===== config.mk =====
export PLATFORM = ihp-sg13g2
export DESIGN_NAME = scan_readout_rx
export DESIGN_NICKNAME = d
export VERILOG_FILES = /design/src/rtl/scan_readout_rx.sv
export SDC_FILE = /design/constraint.sdc
export NUM_CORES = 1
export LEC_CHECK = 0
export BUFFER_PORTS_ARGS = -buffer_cell sg13g2_buf_2
export CORE_MARGIN = 30
export CORE_UTILIZATION = 42
export CTS_BUF_LIST = sg13g2_buf_16
export CTS_CLUSTER_SIZE = 4
export DETAILED_ROUTE_END_ITERATION = 8
export SETUP_SLACK_MARGIN = 0.2
export SKIP_CTS_REPAIR_TIMING = 1
export SYNTH_ARGS = -nofsm -noshare
export SYNTH_HDL_FRONTEND = slang
export SYNTH_SLANG_ARGS = --single-unit
export TNS_END_PERCENT = 30

===== constraint.sdc =====
create_clock -name clk -period 1.65 [get_ports clk]
set_input_delay 0.0825 -clock clk [delete_from_list [all_inputs] [get_ports clk]]
set_output_delay 0.0825 -clock clk [all_outputs]
set_load 0.01 [all_outputs]

===== src/rtl/scan_readout_rx.sv =====
// scan_readout_rx
// Scan-chain readout controller and deserializer for the FIR tap arrays.
// It drives scan enable and freeze into the FIR and samples the two bit-serial
// streams, weight and sample. It rebuilds one 26-bit weight and one 16-bit
// sample per tap, and presents them in tap order TAPS-1 down to 0.
//
// Ports:
//   clk, rst_n          clock shared with the FIR scan logic; async active-low reset
//   i_start             readout request pulse, honoured only when idle
//   i_scan_out_w/_x     weight / sample scan bits from the FIR, LSB first
//   o_scan_en           scan enable to the FIR (registered)
//   o_scan_freeze       freeze to the FIR (registered; never driven when FREEZE=0)
//   o_busy              readout in progress (low again in the done cycle)
//   o_word_valid        one-cycle pulse qualifying o_tap_idx/o_w_word/o_x_word
//   o_tap_idx           tap index of the current word
//   o_w_word            signed weight as stored in the FIR
//   o_x_word            signed sample
//   o_x_fmt_err         sticky: a sample word had nonzero padding bits 16..25
//   o_done              one-cycle pulse together with the last word
//
// State table:
//   IDLE  | waiting for i_start
//   ARM   | one lead cycle with the FIR frozen before shifting (FREEZE=1 only)
//   SHIFT | 26*TAPS scan cycles, one bit per stream per cycle
module scan_readout_rx #(
  parameter int TAPS   = 256,
  parameter int M      = 8,
  parameter bit FREEZE = 1'b1
) (
  input  logic          clk,
  input  logic          rst_n,
  input  logic          i_start,
  input  logic          i_scan_out_w,
  input  logic          i_scan_out_x,
  output logic          o_scan_en,
  output logic          o_scan_freeze,
  output logic          o_busy,
  output logic          o_word_valid,
  output logic [M-1:0]  o_tap_idx,
  output logic [25:0]   o_w_word,
  output logic [15:0]   o_x_word,
  output logic          o_x_fmt_err,
  output logic          o_done
);

  typedef enum logic [1:0] {IDLE, ARM, SHIFT} state_t;

  state_t       r_state;
  state_t       w_state_nxt;

  logic [4:0]   r_bit_cnt;
  logic [M-1:0] r_word_cnt;
  // Only the upper 25 bits of the 26-bit shift window are kept: the oldest
  // bit falls out on the same edge the new bit arrives, so it is never read.
  logic [24:0]  r_sh_w;
  logic [24:0]  r_sh_x;

  logic         r_scan_en;
  logic         r_scan_freeze;
  logic         r_busy;
  logic         r_word_valid;
  logic [M-1:0] r_tap_idx;
  logic [25:0]  r_w_word;
  logic [15:0]  r_x_word;
  logic         r_x_fmt_err;
  logic         r_done;

  logic         w_accept;
  logic         w_bit_last;
  logic         w_word_last;
  logic         w_enter_shift;
  logic [25:0]  w_sh_w_nxt;
  logic [25:0]  w_sh_x_nxt;

  assign w_accept      = (r_state == IDLE) && i_start;
  assign w_bit_last    = (r_bit_cnt == 5'd25);
  assign w_word_last   = (r_word_cnt == M'(TAPS - 1));
  assign w_enter_shift = (w_state_nxt == SHIFT) && (r_state != SHIFT);
  assign w_sh_w_nxt    = {i_scan_out_w, r_sh_w};
  assign w_sh_x_nxt    = {i_scan_out_x, r_sh_x};

  always_ff @(posedge clk or negedge rst_n) begin
    if (!rst_n) r_state <= IDLE;
    else        r_state <= w_state_nxt;
  end

  always_comb begin
    w_state_nxt = r_state;
    case (r_state)
      IDLE:    if (i_start) w_state_nxt = FREEZE ? ARM : SHIFT;
      ARM:     w_state_nxt = SHIFT;
      SHIFT:   if (w_bit_last && w_word_last) w_state_nxt = IDLE;
      default: w_state_nxt = IDLE;
    endcase
  end

  // Control outputs are registered from the next state so they line up with
  // the state register without a decode stage on the FIR-facing pins.
  always_ff @(posedge clk or negedge rst_n) begin
    if (!rst_n) begin
      r_scan_en     <= 1'b0;
      r_scan_freeze <= 1'b0;
      r_busy        <= 1'b0;
    end else begin
      r_scan_en     <= (w_state_nxt == SHIFT);
      r_scan_freeze <= FREEZE & (w_state_nxt != IDLE);
      r_busy        <= (w_state_nxt != IDLE);
    end
  end

  always_ff @(posedge clk or negedge rst_n) begin
    if (!rst_n) begin
      r_bit_cnt    <= '0;
      r_word_cnt   <= '0;
      r_sh_w       <= '0;
      r_sh_x       <= '0;
      r_word_valid <= 1'b0;
      r_done       <= 1'b0;
      r_tap_idx    <= '0;
      r_w_word     <= '0;
      r_x_word     <= '0;
      r_x_fmt_err  <= 1'b0;
    end else begin
      r_word_valid <= 1'b0;
      r_done       <= 1'b0;
      if (w_accept) r_x_fmt_err <= 1'b0;
      if (w_enter_shift) begin
        r_bit_cnt  <= '0;
        r_word_cnt <= '0;
      end else if (r_state == SHIFT) begin
        r_sh_w <= w_sh_w_nxt[25:1];
        r_sh_x <= w_sh_x_nxt[25:1];
        if (w_bit_last) begin
          r_w_word     <= w_sh_w_nxt;
          r_x_word     <= w_sh_x_nxt[15:0];
          // Padding bits are zeros, not sign extension; anything else means
          // the chain and this counter have slipped.
          if (|w_sh_x_nxt[25:16]) r_x_fmt_err <= 1'b1;
          r_tap_idx    <= M'(TAPS - 1) - r_word_cnt;
          r_word_valid <= 1'b1;
          r_done       <= w_word_last;
          r_bit_cnt    <= '0;
          r_word_cnt   <= r_word_cnt + 1'b1;
        end else begin
          r_bit_cnt <= r_bit_cnt + 5'd1;
        end
      end
    end
  end

  assign o_scan_en     = r_scan_en;
  assign o_scan_freeze = r_scan_freeze;
  assign o_busy        = r_busy;
  assign o_word_valid  = r_word_valid;
  assign o_tap_idx     = r_tap_idx;
  assign o_w_word      = r_w_word;
  assign o_x_word      = r_x_word;
  assign o_x_fmt_err   = r_x_fmt_err;
  assign o_done        = r_done;

endmodule


# After elaboration in Yosys (flattened, before gate mapping)
# Cells that the tools add are included.
# W data, S select, Z words.
word_totals:
  ff_bits: 120
  in_bits: 5
  output_inout_bits: 56
op_classes:
  add_sub_neg: 3
  eq_ne: 6
  mux: 20
  n_bitwise: 1
  n_reduce_logical: 11
op_table:
  columns: ["operator", "n"]
  rows:
  - ["$mux W8", 3]
  - ["$mux W5", 3]
  - ["$mux W1", 11]
  - ["$reduce_or A10 Y1", 1]
  - ["$add A8 B1 Y8 const B", 1]
  - ["$eq A8 B8 Y1 const B", 1]
  - ["$sub A8 B8 Y8 const A", 1]
  - ["$pmux W2 S3", 1]
  - ["$reduce_bool A2 Y1", 3]
  - ["$add A5 B1 Y5 const B", 1]
  - ["$eq A5 B5 Y1 const B", 1]
  - ["$eq A2 B2 Y1 const B", 2]
  - ["$mux W2", 2]
  - ["$reduce_and A2 Y1", 2]
  - ["$logic_and A1 B1 Y1", 3]
  - ["$reduce_and A3 Y1", 1]
  - ["$eq A2 B1 Y1 const B", 1]
  - ["$logic_not A2 Y1", 1]
  - ["$ne A2 B2 Y1 const B", 1]
  - ["$not A1 Y1", 1]

# Depth between registers and ports, before layout
# Gate-level depths: netlist of the first run.
depth:
  word_depth: 8
  depth_mapped: 7
  ltp_nobuf: 5

# Least setup slack after synthesis of the first run
# No wires, ideal clock.
synth_timing:
  kind: "flip-flop to flip-flop"
  startpoint: "register, netlist name o_scan_en"
  endpoint: "register r_word_cnt[7]"
  setup_time_ps: 118
  arrival_time_ps: 932
  required_time_ps: 1532
  path_slack_ps: 600
  stages_incl_launch_ff: 7
  path_buffers: 2
  period_less_slack_ps: 1050
  path_cell_list: "dfrbpq_1 buf_8 nand2b_2 buf_2 or4_1 or2_1 mux2_1"
synth_rtl:
  columns: ["item", "line_no", "source"]
  rows:
  - ["to (signal assigned)", "143", "r_word_cnt <= r_word_cnt + 1'b1;"]
  - ["to (decl)", "52", "logic [M-1:0] r_word_cnt;"]

# Worst setup path in the final report of the first run
layout_timing:
  startpoint: "register r_bit_cnt[2]"
  endpoint: "register r_w_word[10], in the netlist o_w_word[10]"
layout_via:
  elab_chain_cells: 8
layout_rtl:
  columns: ["item", "line_no", "source"]
  rows:
  - ["from (decl)", "51", "logic [4:0] r_bit_cnt;"]
  - ["from (signal assigned)", "145", "r_bit_cnt <= r_bit_cnt + 5'd1;"]
  - ["$eq A5 B5 Y1 (*)", "76", "assign w_bit_last = (r_bit_cnt == 5'd25);"]
  - ["$logic_and A1 B1 Y1", "92", "SHIFT: if (w_bit_last && w_word_last) w_state_nxt = IDLE;"]
  - ["$mux W2", "92", null]
  - ["$pmux W2 S3", "89", "case (r_state)"]
  - ["$eq A2 B2 Y1", "78", "assign w_enter_shift = (w_state_nxt == SHIFT) && (r_state != SHIFT);"]
  - ["$logic_and A1 B1 Y1", "78", null]
  - ["$not A1 Y1 (no source line)", null, null]
  - ["$reduce_and A3 Y1 (no source line) (*)", null, null]
  - ["to (signal assigned)", "134", "r_w_word <= w_sh_w_nxt;"]
  - ["to (decl)", "63", "logic [25:0] r_w_word;"]
# Mark *: on every way between the ends. The rest lies on a longest branch, timed or not.
# A chain may end at the register's enable or synchronous reset.

==> results of run 1 <==
## cells by family after synthesis
| family | share of synthesized area, % |
|---|---|
| mux | 19.98 |
| compound gates | 3.049 |
| simple gates | 5.743 |
| flops | 67.59 |
| xor+xnor | 0.5048 |
| buf+inv | 3.134 |
## cell usage in the layout, fill, tap and decap left out, types with 2 or more instances in the layout
cell type,n
and2_1,2
or3_1,2
a21oi_1,7
buf_16,49
buf_2,66
nor2_1,6
nand2b_1,4
mux2_1,95
or4_1,5
nand3_1,6
dfrbpq_1,119
buf_1,40
or2_1,2
a22oi_1,2
nand3b_1,3
xnor2_1,2
o21ai_1,18
inv_1,17
nand2_1,12
nor3_1,5
nand4_1,2
dlygate4sd3_1,2
## how the worst max path moves through the flow
stage	slack, ns	cells after the start	end	start
floorplan	0.60	6	r_word_cnt[7]	o_scan_en
global placement	0.33	6	o_w_word[9]	r_bit_cnt[2]
detailed placement	0.27	6	o_w_word[16]	r_bit_cnt[2]
CTS	0.28	6	o_w_word[16]	r_bit_cnt[2]
global route	0.22	6	o_x_word[14]	r_bit_cnt[2]
finish	0.28	6	o_w_word[10]	r_bit_cnt[2]
## synth_stat cells (all sizes together)
cell,instances
and2,2
xnor2,2
dfrbpq,119
nand2,12
nand3,6
or2,2
o21ai,18
nor4,1
nor2b,1
nor2,6
xor2,1
or4,5
a221oi,1
nor3,5
a21oi,7
or3,2
nand3b,3
buf,16
a22oi,2
nand2b,5
nand4,2
inv,9
mux2,95
## metrics by stage
step           utilization, %  power [mW]  hold WS [ns]  cell area (sq um)  cells
2_1_floorplan               -       5.948        0.1789               8626    322
3_3_place_gp            46.52       6.224        0.2632               9306    412
3_5_place_dp            46.52       6.263        0.2604               9306    412
4_1_cts                 57.87       11.94      -0.02917              11580    470
5_1_grt                 58.04       12.22      0.001629              11610    472
6_report                58.04       11.87      0.006012              11610    472
## area by class of cell
| type | instances | area share (%) |
|---|---|---|
| inverter | 9 | 0.5313 |
| sequential | 119 | 50.21 |
| multi-input combinational | 178 | 21.75 |
| clock buffer | 49 | 19.14 |
| clock inverter | 9 | 0.4219 |
| timing repair buffer | 108 | 7.939 |
## sequential cells by signal (all words and copies together) (netlist names)
| register | count |
|---|---|
| o_word_valid | 1 |
| r_word_cnt | 8 |
| o_x_word | 16 |
| o_tap_idx | 8 |
| r_state | 1 |
| o_scan_en | 1 |
| o_x_fmt_err | 1 |
| r_sh_w | 25 |
| o_busy | 1 |
| o_done | 1 |
| r_bit_cnt | 5 |
| r_sh_x | 25 |
| o_w_word | 26 |
## power by group through the flow
| stage | Combinational (mW) | Clock (mW) | Sequential, mW |
|---|---|---|---|
| finish | 1.11 | 5.64 | 5.12 |
| global route | 1.20 | 5.83 | 5.19 |
| CTS | 1.12 | 5.69 | 5.13 |
| detailed placement | 1.12 | 0 | 5.15 |
| global placement | 1.09 | 0 | 5.13 |
| floorplan | 0.901 | 0 | 5.05 |
## metal layers
layer,vias up,global-route usage [%],share of wire (%)
Metal1,1543,-,-
Metal2,1275,10.94,53
Metal3,12,7.833,46
Metal4,0,0,0.28
Metal5,-,0,0
==> reports/summary.json, run 1 <==
{
  "worst-slew-pin-transition": {"value": 0.3673, "unit": "ns"},
  "r2r_setup_slack": {"value": 0.28, "unit": "ns"},
  "reg2reg_from": {"value": "r_bit_cnt[2]"},
  "rr_worst_depth": {"value": 6},
  "wl_metal2": {"value": 7528, "unit": "um"},
  "final_net_count": {"value": 470},
  "drv_slew": {"value": 0},
  "post-route-worst-setup-slack": {"value": 0.2767, "unit": "ns"},
  "pwr-share-clk": {"value": 47.5, "unit": "%"},
  "num_io_pins": {"value": 61},
  "max_slew_margin": {"value": 85.35, "unit": "%"},
  "r2r_endpoint": {"value": "o_w_word[10]"},
  "violated_checks": {"value": "fanout limit"},
  "timing.final.crit_share": {"value": 83.23, "unit": "%"},
  "post_synth_main_area_contributors": {"value": "dfrbpq_1 68%, mux2_1 20%, o21ai_1 1.9%, buf_8 1.4%, nand2_1 1.0%"},
  "hp-class": {"value": "in -> reg"},
  "metal3WireLength": {"value": 6513, "unit": "um"},
  "rows": {"value": 37},
  "multiInputGateArea": {"value": 2526, "unit": "sq um"},
  "routed_wl": {"value": 14080, "unit": "um"},
  "antenna_violations_before_repair": {"value": 0},
  "final_period_minus_worst_setup_slack": {"value": 1.373, "unit": "ns"},
  "top_delay_family_on_crit_path": {"value": "simple AND/OR/NAND/NOR gates"},
  "hold_violations": {"value": 0},
  "hold_path.startpoint": {"value": "i_scan_out_x"},
  "global_route.overflow_total": {"value": 0},
  "grtUsageTotal": {"value": 4.616, "unit": "%"},
  "clock_sink_count": {"value": 119},
  "wire_per_inst": {"value": 29.83, "unit": "um"},
  "first_pass_grt_wire_length": {"value": 21870, "unit": "um"},
  "p_comb_share": {"value": 9.4, "unit": "%"},
  "nWellTaps": {"value": 0},
  "clock-skew-final": {"value": 0.01365, "unit": "ns"},
  "syn_avg_cell_area": {"value": 26.79, "unit": "sq um"},
  "hold_end": {"value": "r_sh_x[24]"},
  "synthesis.nets": {"value": 327},
  "fanout_violations": {"value": 1},
  "first_iter_violations": {"value": 82},
  "worst-path-buf-inv": {"value": 3},
  "critical_path_peak_fanout": {"value": 8},
  "pwr-share-seq": {"value": 43.1, "unit": "%"},
  "numPortBuffers": {"value": 60},
  "timing.critical_path.to_type": {"value": "register"},
  "grt_setup_unrepaired": {"value": "no"},
  "fillerInstances": {"value": 955},
  "critPathArrivalTime": {"value": 1.54, "unit": "ns"},
  "cts.path.max_buffers": {"value": 3},
  "max_cap_violations": {"value": 0},
  "n_antenna_cell": {"value": 0},
  "route.detailed.drc": {"value": 0},
  "min_delay_path_depth": {"value": 2},
  "metal4_routed_wl": {"value": 39, "unit": "um"},
  "p_int": {"value": 9.795, "unit": "mW"},
  "achievable-frequency": {"value": 728.1, "unit": "MHz"},
  "total_leakage_power": {"value": 643.1, "unit": "nW"},
  "regArea": {"value": 5830, "unit": "sq um"},
  "timing_worst_setup_path_type": {"value": "reg -> reg"},
  "pre_cts_slack": {"value": 0.2684, "unit": "ns"},
  "yosys.cell_types.count": {"value": 28},
  "timing.critical_path.required": {"value": 1.82, "unit": "ns"},
  "switching_power": {"value": 2.070, "unit": "mW"},
  "cells_along_the_critical_path": {"value": "nand3b_1, or3_1, inv_8, buf_2, buf_2, mux2_1"},
  "switching_share": {"value": 17.45, "unit": "%"},
  "cell_count_after_synthesis": {"value": 322},
  "postSynthRegisterBits": {"value": 119},
  "die_y": {"value": 203.3, "unit": "um"},
  "power.density": {"value": 1022, "unit": "nW/um^2"},
  "post-dp-hpwl": {"value": 10140, "unit": "um"},
  "vias_in_the_first_global_route": {"value": 3187},
  "cpPeakStageDelay": {"value": 0.28, "unit": "ns"},
  "drive_above_1_share": {"value": 24.79, "unit": "%"},
  "vdd_drop_max": {"value": 0.009291, "unit": "V"},
  "synth_to_layout_area_growth": {"value": 34.60, "unit": "%"},
  "run_status": {"value": "finished with violations"},
  "cts_root_buffer": {"value": "buf_16"},
  "setup-tns-final": {"value": 0, "unit": "ns"},
  "cts_tree": {"value": "done"},
  "route.detailed.vias_per_inst": {"value": 5.996},
  "routed-via-count": {"value": 2830},
  "clkLatencyLatePin": {"value": 0.29, "unit": "ns"},
  "cts_max_level": {"value": 5},
  "timing.critical_path.slowest_stage_cell": {"value": "or3_1"},
  "drt_antenna_net_count": {"value": 0},
  "grt_max_degree": {"value": 17},
  "post_synth_top_area_cell": {"value": "dfrbpq_1"},
  "worst_setup_hold_path_clk_slew": {"value": 0.02, "unit": "ns"},
  "floorplan.initialDensity": {"value": 43.12, "unit": "%"},
  "gp_congestion": {"value": 0.5218},
  "firstDrtPassIters": {"value": 4},
  "share_of_yosys_cell_area_claimed_by_the_top_area_cell_type": {"value": 67.59, "unit": "%"},
  "critical_path.most_common_cell": {"value": "buf_2"},
  "yosysWarnings": {"value": 1},
  "floorplan.die_area": {"value": 41340, "unit": "sq um"},
  "netlist_area": {"value": 8626, "unit": "sq um"},
  "part_of_the_yosys_area_used_for_sequential_elements": {"value": 67.59, "unit": "%"},
  "chipWidth": {"value": 203.3, "unit": "um"},
  "setup-violations-final": {"value": 0},
  "fp.coreArea": {"value": 20010, "unit": "sq um"},
  "cts_inserted_buffers": {"value": 49},
  "startpoint_type": {"value": "register"}
}
(Power assumes the default switching activity.)
==> run 2, diff against run 1 <==
--- a/config.mk
+++ b/config.mk
@@ -5,6 +5,7 @@
 export SDC_FILE = /design/constraint.sdc
 export NUM_CORES = 1
 export LEC_CHECK = 0
+export ABC_AREA = 1
 export BUFFER_PORTS_ARGS = -buffer_cell sg13g2_buf_2
 export CORE_MARGIN = 30
 export CORE_UTILIZATION = 42
==> constraint.sdc (replaced) <==
create_clock -name clk -period 1.35 [get_ports clk]
set_input_delay 0.0675 -clock clk [delete_from_list [all_inputs] [get_ports clk]]
set_output_delay 0.0675 -clock clk [all_outputs]
set_load 0.01 [all_outputs]
==> reports/summary.json, run 2 <==
{
  "num_io_pins": {"value": 61},
  "final_net_count": {"value": 627},
  "vias_in_the_first_global_route": {"value": 3661},
  "cts.path.max_buffers": {"value": 3},
  "worst_setup_hold_path_clk_slew": {"value": 0.02, "unit": "ns"},
  "run_status": {"value": "finished with violations"},
  "routed-via-count": {"value": 3548},
  "route.detailed.drc": {"value": 0},
  "fillerInstances": {"value": 984},
  "synthesis.nets": {"value": 470},
  "clock-skew-final": {"value": 0.01143, "unit": "ns"},
  "vdd_drop_max": {"value": 0.01273, "unit": "V"},
  "yosys.cell_count.top_type": {"value": "dfrbpq_1"},
  "routed_wl": {"value": 15400, "unit": "um"},
  "drive_above_1_share": {"value": 23.21, "unit": "%"},
  "grtUsageTotal": {"value": 4.965, "unit": "%"},
  "drt_antenna_net_count": {"value": 0},
  "syn_avg_cell_area": {"value": 18.55, "unit": "sq um"},
  "hold_violations": {"value": 0},
  "cpPeakStageDelay": {"value": 0.18, "unit": "ns"},
  "clkLatencyLatePin": {"value": 0.29, "unit": "ns"},
  "die_y": {"value": 203.3, "unit": "um"},
  "critical_path_peak_fanout": {"value": 6},
  "first_iter_violations": {"value": 145},
  "yosys.cell_types.count": {"value": 23},
  "worstSetupStartpoint": {"value": "o_scan_en"},
  "rows": {"value": 37},
  "part_of_the_yosys_area_used_for_sequential_elements": {"value": 67.60, "unit": "%"},
  "grt.metal3_usage": {"value": 8.131, "unit": "%"},
  "yosysWarnings": {"value": 1},
  "nWellTaps": {"value": 0},
  "gr-usage-metal4": {"value": 0.2525, "unit": "%"},
  "total_leakage_power": {"value": 616.6, "unit": "nW"},
  "fanout_violations": {"value": 1},
  "post_synth_top_area_cell": {"value": "dfrbpq_1"},
  "ys.flop_type": {"value": "dfrbpq_1"},
  "layout.cells.most_common": {"value": "dfrbpq_1"},
  "cells_along_the_critical_path": {"value": "inv_2, nor2_2, buf_2, inv_1, nand2_2, nand2b_1, nor2_1, nand3_1, nand2_1"},
  "metal3WireLength": {"value": 6752, "unit": "um"},
  "timing.critical_path.required": {"value": 1.52, "unit": "ns"},
  "grt_setup_unrepaired": {"value": "yes"},
  "clock_sink_count": {"value": 119},
  "layout.cells.most_common_list": {"value": "118 x dfrbpq_1, 110 x nand2_1, 92 x o21ai_1"},
  "setup-violations-final": {"value": 0},
  "wl_metal2": {"value": 8449, "unit": "um"},
  "global_route.overflow_total": {"value": 0},
  "worst-path-buf-inv": {"value": 3},
  "critPathArrivalTime": {"value": 1.29, "unit": "ns"},
  "chipWidth": {"value": 203.3, "unit": "um"},
  "route.detailed.vias_per_inst": {"value": 5.641},
  "floorplan.die_area": {"value": 41330, "unit": "sq um"},
  "timing.critical_path.slowest_stage_cell": {"value": "dfrbpq_1"},
  "synth_to_layout_area_growth": {"value": 38.14, "unit": "%"},
  "cts_max_level": {"value": 5},
  "grt_max_degree": {"value": 17},
  "antenna_violations_before_repair": {"value": 0},
  "drv_slew": {"value": 0},
  "violated_checks": {"value": "fanout limit"},
  "top_usage_layer": {"value": "Metal2"},
  "achievable-frequency": {"value": 891.8, "unit": "MHz"},
  "numPortBuffers": {"value": 60},
  "post-route-util": {"value": 59.55, "unit": "%"},
  "final_period_minus_worst_setup_slack": {"value": 1.121, "unit": "ns"},
  "startpoint_type": {"value": "register"},
  "max_cap_violations": {"value": 0},
  "reg2reg_from": {"value": "o_scan_en"},
  "power.density": {"value": 1200, "unit": "nW/um^2"},
  "postSynthRegisterBits": {"value": 119},
  "max_slew_margin": {"value": 91.00, "unit": "%"},
  "fp.coreArea": {"value": 20010, "unit": "sq um"},
  "firstDrtPassIters": {"value": 4},
  "hp-class": {"value": "in -> async"},
  "metal4_routed_wl": {"value": 199, "unit": "um"},
  "final.hold.worst_slack": {"value": 0.2086, "unit": "ns"},
  "netlist_area": {"value": 8624, "unit": "sq um"},
  "post-dp-hpwl": {"value": 10860, "unit": "um"},
  "timing.critical_path.to_type": {"value": "register"},
  "first_pass_grt_wire_length": {"value": 23770, "unit": "um"},
  "cell_count_after_synthesis": {"value": 465},
  "share_of_yosys_cell_area_claimed_by_the_top_area_cell_type": {"value": 67.60, "unit": "%"},
  "timing.final.crit_share": {"value": 83.06, "unit": "%"},
  "wire_per_inst": {"value": 24.48, "unit": "um"},
  "n_antenna_cell": {"value": 0},
  "post_synth_main_area_contributors": {"value": "dfrbpq_1 68%, o21ai_1 9.7%, nand2_1 9.3%, inv_1 3.5%, nor2_1 1.4%"},
  "cts_root_buffer": {"value": "buf_16"},
  "gp_congestion": {"value": 0.5104},
  "timing_worst_setup_path_type": {"value": "reg -> reg"},
  "worst-slew-pin-transition": {"value": 0.2256, "unit": "ns"},
  "floorplan.initialDensity": {"value": 43.11, "unit": "%"},
  "cts_inserted_buffers": {"value": 49},
  "top_delay_family_on_crit_path": {"value": "simple AND/OR/NAND/NOR gates"},
  "setup-tns-final": {"value": 0, "unit": "ns"},
  "yosys-top-cells-count": {"value": "119 x dfrbpq_1, 111 x nand2_1, 92 x o21ai_1"},
  "max_ffs_per_register": {"value": 26},
  "cts_tree": {"value": "done"},
  "use_metal2": {"value": 11.89, "unit": "%"}
}
## run 2: final timing paths
check | endpoint | slack, ns | cells past startpoint
max reg2reg | r_bit_cnt[4] | 0.23 | 9
min | o_tap_idx[1] | 0.21 | 2
min in group clk | r_sh_w[10] | 0.28 | 2
max in group asynchronous | o_w_word[14] | 0.82 | 3
max | r_bit_cnt[4] | 0.23 | 9
min reg2reg | r_sh_w[10] | 0.28 | 2
## run 2: logic make-up after synthesis
kind of cell / count (synthesis) / synth area share, %
buf+inv: 81 / 6.333
mux: 5 / 1.052
simple gates: 158 / 14.26
flops: 119 / 67.60
compound gates: 102 / 10.75
## run 2: power breakdown
group          switching, mW  total (mW)  internal, mW
Combinational          0.841        1.31         0.473
Sequential             0.243        6.04          5.80
Clock                   1.67        6.94          5.26
## run 2: cell type report
type / instances / area (sq um) / share of cell area [%]
Multi-Input combinational cell: 265 / 2259 / 18.96
Sequential cell: 119 / 5831 / 48.95
Timing Repair Buffer: 129 / 1228 / 10.31
Clock inverter: 9 / 48.99 / 0.4112
Clock buffer: 49 / 2223 / 18.66
Inverter: 58 / 323.0 / 2.711
## run 2: through the flow
step / power [mW] / instance area (sq um) / instances / setup WS, ns
finish: 14.29 / 11910 / 629 / 0.2287
CTS: 14.29 / 11660 / 618 / 0.1543
detailed placement: 7.315 / 9386 / 560 / 0.2078
floorplan: 6.854 / 8624 / 465 / 0.4061
global placement: 7.268 / 9386 / 560 / 0.2330
global route: 14.75 / 11910 / 629 / 0.1412
## run 2: per-layer routing
layer   up-vias  part of all wire (%)
Metal1     1915                     -
Metal2     1589                    55
Metal3       44                    44
Metal4        0                   1.3
Metal5        -                     0
==> run 3, diff against run 2 <==
--- a/config.mk
+++ b/config.mk
@@ -5,7 +5,7 @@
 export SDC_FILE = /design/constraint.sdc
 export NUM_CORES = 1
 export LEC_CHECK = 0
-export ABC_AREA = 1
+export ABC_AREA = 0
 export BUFFER_PORTS_ARGS = -buffer_cell sg13g2_buf_2
 export CORE_MARGIN = 30
 export CORE_UTILIZATION = 42
==> constraint.sdc (replaced) <==
create_clock -name clk -period 1.08 [get_ports clk]
set_input_delay 0.054 -clock clk [delete_from_list [all_inputs] [get_ports clk]]
set_output_delay 0.054 -clock clk [all_outputs]
set_load 0.01 [all_outputs]
==> reports/summary.json, run 3 (same netlist as run 1, synthesis figures left out) <==
{
  "floorplan.die_area": {"value": 41340, "unit": "sq um"},
  "first_pass_grt_wire_length": {"value": 22410, "unit": "um"},
  "fillerInstances": {"value": 903},
  "routed_wl": {"value": 14360, "unit": "um"},
  "drv_slew": {"value": 0},
  "chipWidth": {"value": 203.3, "unit": "um"},
  "reg2reg_from": {"value": "r_bit_cnt[2]"},
  "max_ffs_per_register": {"value": 26},
  "die_y": {"value": 203.3, "unit": "um"},
  "violated_checks": {"value": "fanout limit"},
  "wire_per_inst": {"value": 28.66, "unit": "um"},
  "metal4_routed_wl": {"value": 129, "unit": "um"},
  "n_antenna_cell": {"value": 0},
  "total_power": {"value": 18.46, "unit": "mW"},
  "grt_setup_unrepaired": {"value": "yes"},
  "vdd_drop_max": {"value": 0.01786, "unit": "V"},
  "final_net_count": {"value": 498},
  "critPathArrivalTime": {"value": 1.23, "unit": "ns"},
  "timing.critical_path.required": {"value": 1.24, "unit": "ns"},
  "post-dp-hpwl": {"value": 9942, "unit": "um"},
  "wl_metal2": {"value": 7739, "unit": "um"},
  "clkLatencyLatePin": {"value": 0.28, "unit": "ns"},
  "cts.path.max_buffers": {"value": 3},
  "nWellTaps": {"value": 0},
  "clock-skew-final": {"value": 0.005529, "unit": "ns"},
  "antenna_violations_before_repair": {"value": 0},
  "setup-violations-final": {"value": 0},
  "first_iter_violations": {"value": 96},
  "layout.cells.most_common_list": {"value": "115 x dfrbpq_1, 95 x mux2_1, 73 x buf_2"},
  "routed-via-count": {"value": 2967},
  "run_status": {"value": "finished with violations"},
  "setup-tns-final": {"value": 0, "unit": "ns"},
  "worst_setup_hold_path_clk_slew": {"value": 0.02, "unit": "ns"},
  "total_leakage_power": {"value": 622.4, "unit": "nW"},
  "power.density": {"value": 1517, "unit": "nW/um^2"},
  "gp_congestion": {"value": 0.5100},
  "drt_antenna_net_count": {"value": 0},
  "timing.final.crit_share": {"value": 98.83, "unit": "%"},
  "fp.coreArea": {"value": 20010, "unit": "sq um"},
  "startpoint_type": {"value": "register"},
  "vias_in_the_first_global_route": {"value": 3252},
  "synth_to_layout_area_growth": {"value": 41.06, "unit": "%"},
  "numPortBuffers": {"value": 60},
  "r2r_endpoint": {"value": "o_x_word[0]"},
  "floorplan.initialDensity": {"value": 43.12, "unit": "%"},
  "layout.cells.most_common": {"value": "dfrbpq_1"},
  "timing_worst_setup_path_type": {"value": "reg -> reg"},
  "achievable-frequency": {"value": 936.9, "unit": "MHz"},
  "r2r_setup_slack": {"value": 0.01, "unit": "ns"},
  "max_cap_violations": {"value": 0},
  "cts_root_buffer": {"value": "buf_16"},
  "worst-slew-pin-transition": {"value": 0.3238, "unit": "ns"},
  "global_route.overflow_total": {"value": 0},
  "drive_above_1_share": {"value": 29.94, "unit": "%"},
  "hp-class": {"value": "in -> async"},
  "num_io_pins": {"value": 61},
  "route.detailed.vias_per_inst": {"value": 5.922},
  "rr_worst_depth": {"value": 7},
  "cts_inserted_buffers": {"value": 49},
  "rows": {"value": 37},
  "cts_max_level": {"value": 5},
  "worstSetupStartpoint": {"value": "r_bit_cnt[2]"},
  "hold_violations": {"value": 0},
  "grtUsageTotal": {"value": 4.702, "unit": "%"},
  "route.detailed.drc": {"value": 0},
  "firstDrtPassIters": {"value": 4},
  "grt_max_degree": {"value": 17},
  "fanout_violations": {"value": 1},
  "cts_tree": {"value": "done"},
  "max_slew_margin": {"value": 87.09, "unit": "%"},
  "clock_sink_count": {"value": 119},
  "critical_path_peak_fanout": {"value": 8},
  "metal3WireLength": {"value": 6492, "unit": "um"},
  "timing.critical_path.to_type": {"value": "register"},
  "final_period_minus_worst_setup_slack": {"value": 1.067, "unit": "ns"}
}
## run 3: worst max-delay path by stage
stage,cells past startpoint,to,slack (ns)
after floorplan,6,o_w_word[0],0.08
after global placement,6,o_w_word[20],0.04
after detailed placement,6,o_w_word[23],0.007
after CTS,6,o_w_word[23],0.006
after global routing,7,o_x_word[0],-0.02
final,7,o_x_word[0],0.01
## run 3: cell type report
class	instances	area, sq um	area share, %
clock inverter	10	54.43	0.4474
clock buffer	49	2223	18.27
multi-input combinational	178	2544	20.91
inverter	9	79.83	0.6561
timing repair buffer	136	1430	11.75
sequential	119	5837	47.97
## run 3: metrics by stage
| stage | setup slack (ns) | cells | utilization (%) | hold WS, ns | instance area (sq um) |
|---|---|---|---|---|---|
| final | 0.01261 | 501 | 60.82 | 0.04091 | 12170 |
| after global placement | 0.03951 | 426 | 47.86 | 0.2378 | 9575 |
| after CTS | 0.006102 | 485 | 59.24 | -0.05602 | 11850 |
| after global routing | -0.02421 | 501 | 60.82 | 0.02852 | 12170 |
| after detailed placement | 0.007132 | 426 | 47.86 | 0.2445 | 9575 |
| after floorplan | 0.07854 | 322 | - | 0.1504 | 8745 |
## run 3: critical path: stages (launching register included)
cell	delay, ns
dfrbpq_2	0.17
nand3b_1	0.12
or3_1	0.19
buf_8	0.11
inv_16	0.03
buf_16	0.07
buf_1	0.09
mux2_1	0.17
## run 3: report_power, final
part | total, mW | internal, mW | switching (mW)
Combinational | 2.02 | 1.28 | 0.744
Sequential | 7.78 | 7.36 | 0.426
Clock | 8.65 | 6.58 | 2.07
## run 3: per-layer routing
layer	up-vias	part of all wire (%)	GRT usage (%)
Metal1	1592	-	-
Metal2	1345	54	11.27
Metal3	30	45	7.883
Metal4	0	0.90	0
Metal5	-	0	0
